File: src/rtl/note_finder_feeder.sv
// Transmit side of the NoteFinder frame interface: gathers a serial stream of
// DFT bins into a fill buffer and launches whole frames as a registered bus.
module note_finder_feeder #(
  parameter int N       = 16,
  parameter int BPO     = 24,
  parameter int OCT     = 5,
  parameter int TIMEOUT = 2048,
  parameter int CW      = 16
) (
  input  logic                           clk,
  input  logic                           rst,
  input  logic [N-1:0]                   binIn,
  input  logic                           binValid,
  output logic                           binReady,
  output logic [BPO*OCT*N-1:0]           dftBins,
  output logic                           startCycle,
  input  logic                           nfFinished,
  output logic [$clog2(BPO*OCT+1)-1:0]   fillCount,
  output logic [CW-1:0]                  frameCount,
  output logic                           timeoutErr
);

  localparam int BINS = BPO * OCT;
  localparam int FW   = $clog2(BINS + 1);
  localparam int AW   = $clog2(BINS);
  localparam int WW   = $clog2(TIMEOUT);
  localparam logic [WW-1:0] WD_LAST   = WW'(TIMEOUT - 1);
  localparam logic [FW-1:0] FILL_LAST = FW'(BINS - 1);

  typedef enum logic {S_IDLE, S_WAIT} state_t;

  state_t              r_state;
  state_t              w_state_nxt;
  logic                r_alive;
  logic                r_full;
  logic [FW-1:0]       r_fill_cnt;
  logic [WW-1:0]       r_wdog;
  logic [N-1:0]        r_fill_buf [BINS];
  logic [BINS*N-1:0]   r_dft;
  logic                r_start;
  logic [CW-1:0]       r_frame_cnt;
  logic                r_tmo;
  logic                w_take;
  logic                w_launch;
  logic                w_wd_expire;

  assign binReady   = r_alive && !r_full;
  assign w_take     = binValid && binReady;
  assign dftBins    = r_dft;
  assign startCycle = r_start;
  assign fillCount  = r_fill_cnt;
  assign frameCount = r_frame_cnt;
  assign timeoutErr = r_tmo;

  // A finished pulse takes priority over a watchdog expiry on the same edge.
  always_comb begin
    w_launch    = r_full && ((r_state == S_IDLE) || nfFinished);
    w_wd_expire = (r_state == S_WAIT) && !nfFinished && (r_wdog == WD_LAST);
    w_state_nxt = r_state;
    case (r_state)
      S_IDLE: begin
        if (r_full) w_state_nxt = S_WAIT;
      end
      S_WAIT: begin
        if (nfFinished)       w_state_nxt = r_full ? S_WAIT : S_IDLE;
        else if (w_wd_expire) w_state_nxt = S_IDLE;
      end
      default: w_state_nxt = S_IDLE;
    endcase
  end

  always_ff @(posedge clk or negedge rst) begin
    if (!rst) r_state <= S_IDLE;
    else      r_state <= w_state_nxt;
  end

  // Fill buffer holds data only; its contents are don't-care after reset.
  always_ff @(posedge clk) begin
    if (w_take) r_fill_buf[r_fill_cnt[AW-1:0]] <= binIn;
  end

  always_ff @(posedge clk or negedge rst) begin
    if (!rst) begin
      r_alive     <= 1'b0;
      r_full      <= 1'b0;
      r_fill_cnt  <= '0;
      r_wdog      <= '0;
      r_start     <= 1'b0;
      r_frame_cnt <= '0;
      r_tmo       <= 1'b0;
    end else begin
      r_alive <= 1'b1;
      r_start <= w_launch;
      if (w_launch) begin
        r_full      <= 1'b0;
        r_fill_cnt  <= '0;
        r_frame_cnt <= r_frame_cnt + 1'b1;
      end else if (w_take) begin
        r_fill_cnt <= r_fill_cnt + 1'b1;
        if (r_fill_cnt == FILL_LAST) r_full <= 1'b1;
      end
      if (w_launch || w_wd_expire || nfFinished || (r_state == S_IDLE))
        r_wdog <= '0;
      else
        r_wdog <= r_wdog + 1'b1;
      if (w_wd_expire) r_tmo <= 1'b1;
    end
  end

  // The whole frame moves to the output bus in a single edge.
  always_ff @(posedge clk or negedge rst) begin
    if (!rst) begin
      r_dft <= '0;
    end else if (w_launch) begin
      for (int k = 0; k < BINS; k++) r_dft[k*N +: N] <= r_fill_buf[k];
    end
  end

endmodule

File: config.mk
export PLATFORM = asap7
export DESIGN_NAME = note_finder_feeder
export DESIGN_NICKNAME = d
export VERILOG_FILES = /design/src/rtl/note_finder_feeder.sv
export SDC_FILE = /design/constraint.sdc
export NUM_CORES = 2
export LEC_CHECK = 0
export BUFFER_PORTS_ARGS = -buffer_cell BUFx2_ASAP7_75t_R
export CAP_MARGIN = 10
export CELL_PAD_IN_SITES_DETAIL_PLACEMENT = 0
export CELL_PAD_IN_SITES_GLOBAL_PLACEMENT = 2
export CORE_MARGIN = 1
export CORE_UTILIZATION = 43
export CORNER = TC
export DETAILED_ROUTE_END_ITERATION = 6
export PLACE_DENSITY = 0.84
export SKIP_CTS_REPAIR_TIMING = 1
export SYNTH_ARGS = -nofsm -noshare
export SYNTH_HDL_FRONTEND = slang
export SYNTH_SLANG_ARGS = --single-unit
File: constraint.sdc
# times in ps, capacitances in fF
create_clock -name clk -period 760 [get_ports clk]
set_input_delay 76 -clock clk [delete_from_list [all_inputs] [get_ports clk]]
set_output_delay 76 -clock clk [all_outputs]
set_load 10 [all_outputs]
==> flow_summary.json <==
{
  "synth_common_cells": "2645 x NAND2x1_ASAP7_75t_R, 1959 x DFFASRHQNx1_ASAP7_75t_R, 1947 x INVx1_ASAP7_75t_R",
  "cts_tree": "done",
  "overflow": 0,
  "synth_top_cell_by_area": "DFFASRHQNx1_ASAP7_75t_R",
  "die_h_microns": 73.8,
  "detail_route.vias_per_cell": 7.56,
  "place.port_buffers": 1965,
  "gp_congestion": 0.592,
  "cts-root-buf": "BUFx16f_ASAP7_75t_R",
  "fin_nets": 18100,
  "layout_worst_path_cycle_share_pct": 71.7,
  "drt_first_pass_iters": 5,
  "timing.setup.critical_path_class": "reg2reg",
  "setup-tns-final_ps": 0,
  "yosysUniqueCellTypes": 29,
  "grt_first_pass_wirelength_mm": 86.7,
  "cellLeakagePower_nw": 1920,
  "instances_no_fill": 19100,
  "hp-class": "in2reg",
  "mappedNetlistArea_sq_um": 2220,
  "min_cycle_time_layout_ps": 545,
  "dr.first_iter.drc_count": 3235,
  "synth.most_common_cell": "NAND2x1_ASAP7_75t_R",
  "start_util_pct": 43.2,
  "remaining_routing_drc_violations": 0,
  "maxSlewHeadroom_pct": -25.1,
  "synth.top_cell.area_share_pct": 33.5,
  "vdd_drop_max_mv": 2.91,
  "fmaxAchievable_mhz": 1840,
  "drive_gt1_share_pct": 25.3,
  "via_count": 144000,
  "drv.max_cap_violation_count": 0,
  "syn-instance-count": 14800,
  "die-width_microns": 73.8,
  "setup.worst_path.start_class": "register",
  "timing.final.setup_violations": 0,
  "run_status": "finished with violations",
  "rsz0062_at_grt": "no",
  "sum_of_internal_switching_and_leakage_power_w": 0.0168,
  "wl_m2_mm": 23.7,
  "place_hpwl_mm": 45.0,
  "synth.avg_cell_area_sq_um": 0.150,
  "fin_worst_skew_ps": 13.7,
  "report.final.hold_viol_count": 0,
  "drtAntennaViolNets": 0,
  "layout.filler_cells": 26300,
  "pwr_cell_area_nw_per_um2": 6640,
  "m4_wirelength_mm": 8.69,
  "crit_required_ps": 871,
  "grt_start_max_net_pins": 166,
  "dpl.cell_count": 18700,
  "cts.clk_slew.worst_paths_ps": 19,
  "cp_data_arrival_time_ps": 656,
  "crit_fanout": 138,
  "whs_ps": 11.6,
  "maxSlewViolCount": 115,
  "ios": 1966,
  "regToRegSetupSlack_ps": 215,
  "synth_sequential_area_ratio_pct": 58.7,
  "primary_ff_master_synth": "DFFASRHQNx1_ASAP7_75t_R",
  "dieArea_sq_um": 5450,
  "cts_buffers": 208,
  "m3_wirelength_mm": 29.9,
  "wl_per_cell_microns": 3.36,
  "clockBufferDepth": 4,
  "register_bit_count_reported_by_yosys": 3879,
  "violations": "max-slew violations",
  "grt_pass1_vias": 117000,
  "kind_of_end_point_of_the_critical_path": "register",
  "cts.sinks": 3879,
  "global_route.usage.total_pct": 13.6,
  "insertion_delay_ps": 144,
  "postSynth.asyncResetShare_pct": 50.5,
  "cts.htree.levels": 4,
  "post_synth_main_area_contributors": "DFFASRHQNx1_ASAP7_75t_R 33%, DFFHQNx1_ASAP7_75t_R 25%, NAND2x1_ASAP7_75t_R 10%, OA21x2_ASAP7_75t_R 8.8%, AO21x1_ASAP7_75t_R 4.7%",
  "core_area_sq_um": 5130,
  "drt-total-wl_mm": 64.3,
  "flow.area_growth_from_synthesis_pct": 14.2,
  "core.rowCount": 265,
  "slew_at_the_pin_closest_to_its_max_slew_limit_ps": 400,
  "antenna_cells_inserted": 0,
  "yosysWarningCount": 1
}
==> per-layer routing <==
layer | part of all wire [%] | GRT usage (%) | up-vias
M1 | - | - | 50200
M2 | 37 | 31.9 | 83700
M3 | 47 | 26.6 | 9017
M4 | 14 | 6.12 | 1461
M5 | 3.1 | 2.47 | 10
M6 | 0.039 | 0 | 0
M7 | 0 | 0 | -
==> cells by family after synthesis <==
group / synth area share, %
AO/OA/AOI/OAI: 17.4
XOR/XNOR: 0.132
buffers and inverters: 7.60
AND/OR/NAND/NOR: 16.1
flip-flops: 58.7
other: 0.00197
==> flip-flops by register name (all words and copies together) (netlist names) <==
signal      cells
dftBins      1920
r_fill_buf   1920
frameCount     16
r_wdog         11
fillCount       7
r_alive         1
r_full          1
r_state         1
startCycle      1
timeoutErr      1
==> path summary, 6_finish.rpt <==
| kind | startpoint | endpoint | cells after the start |
|---|---|---|---|
| worst max-delay path | r_state | dftBins[1460] | 7 |
| worst min-delay path | binIn[3] | r_fill_buf[112][3] | 2 |
| max in group asynchronous | rst | dftBins[1317] | 4 |
| worst min register to register | r_fill_buf[101][11] | r_fill_buf[101][11] | 1 |
| min in group asynchronous | rst | dftBins[1737] | 3 |
| worst max register to register | r_state | dftBins[1460] | 7 |
==> per-stage QoR <==
stage                     cell area (sq um)  worst slack (ps)  utilization, %
after floorplan                        2300               424               -
after global placement                 2410               275            47.0
after detailed placement               2410               270            47.0
after CTS                              2530               273            49.3
after global routing                   2530               194            49.3
final                                  2530               215            49.3
==> where the power goes <==
| group | total [W] | switching [W] | internal [W] |
|---|---|---|---|
| registers | 0.00844 | 0.000934 | 0.00751 |
| clock network | 0.00545 | 0.00220 | 0.00325 |
| logic | 0.00293 | 0.00171 | 0.00122 |
| total | 0.0168 | 0.00484 | 0.0120 |
==> layout by cell type, fill, tap and decap left out, types with 27 or more instances in the layout <==
master | synthesis | final
AND3x1_ASAP7_75t_R | 61 | 61
NAND2x1_ASAP7_75t_R | 2645 | 2645
AND2x4_ASAP7_75t_R | 40 | 40
BUFx4f_ASAP7_75t_R | 51 | 27
BUFx3_ASAP7_75t_R | 163 | 146
BUFx6f_ASAP7_75t_R | 1 | 52
NOR2x1_ASAP7_75t_R | 1202 | 1202
DFFASRHQNx1_ASAP7_75t_R | 1959 | 1959
BUFx2_ASAP7_75t_R | 862 | 2009
OA21x2_ASAP7_75t_R | 1921 | 1921
AND2x2_ASAP7_75t_R | 50 | 50
BUFx24_ASAP7_75t_R | 0 | 206
TIEHIx1_ASAP7_75t_R | 1 | 1960
AO21x1_ASAP7_75t_R | 1202 | 1202
DFFHQNx1_ASAP7_75t_R | 1920 | 1920
BUFx10_ASAP7_75t_R | 0 | 65
OAI21x1_ASAP7_75t_R | 728 | 728
INVx1_ASAP7_75t_R | 1947 | 1946
==> layout make-up <==
type	count	area, sq um	share of cell area [%]
well taps	797	23.2	0.918
clock inverters	50	6.87	0.271
repair buffers	2210	172	6.78
clock buffers	337	110	4.36
tie cells	1960	85.7	3.39
inverters	1951	85.5	3.38
multi-input cells	7914	746	29.5
flip-flops and latches	3879	1300	51.4
==> critical path, cell delays in order (launching register included) <==
cell	delay [ps]
DFFASRHQNx1_ASAP7_75t_R	70
NOR2x2_ASAP7_75t_R	30
OR2x2_ASAP7_75t_R	46
INVx8_ASAP7_75t_R	46
BUFx10_ASAP7_75t_R	62
BUFx3_ASAP7_75t_R	90
NAND2x1_ASAP7_75t_R	25
OA21x2_ASAP7_75t_R	24
No activity file was read; power rests on OpenSTA's default activity.
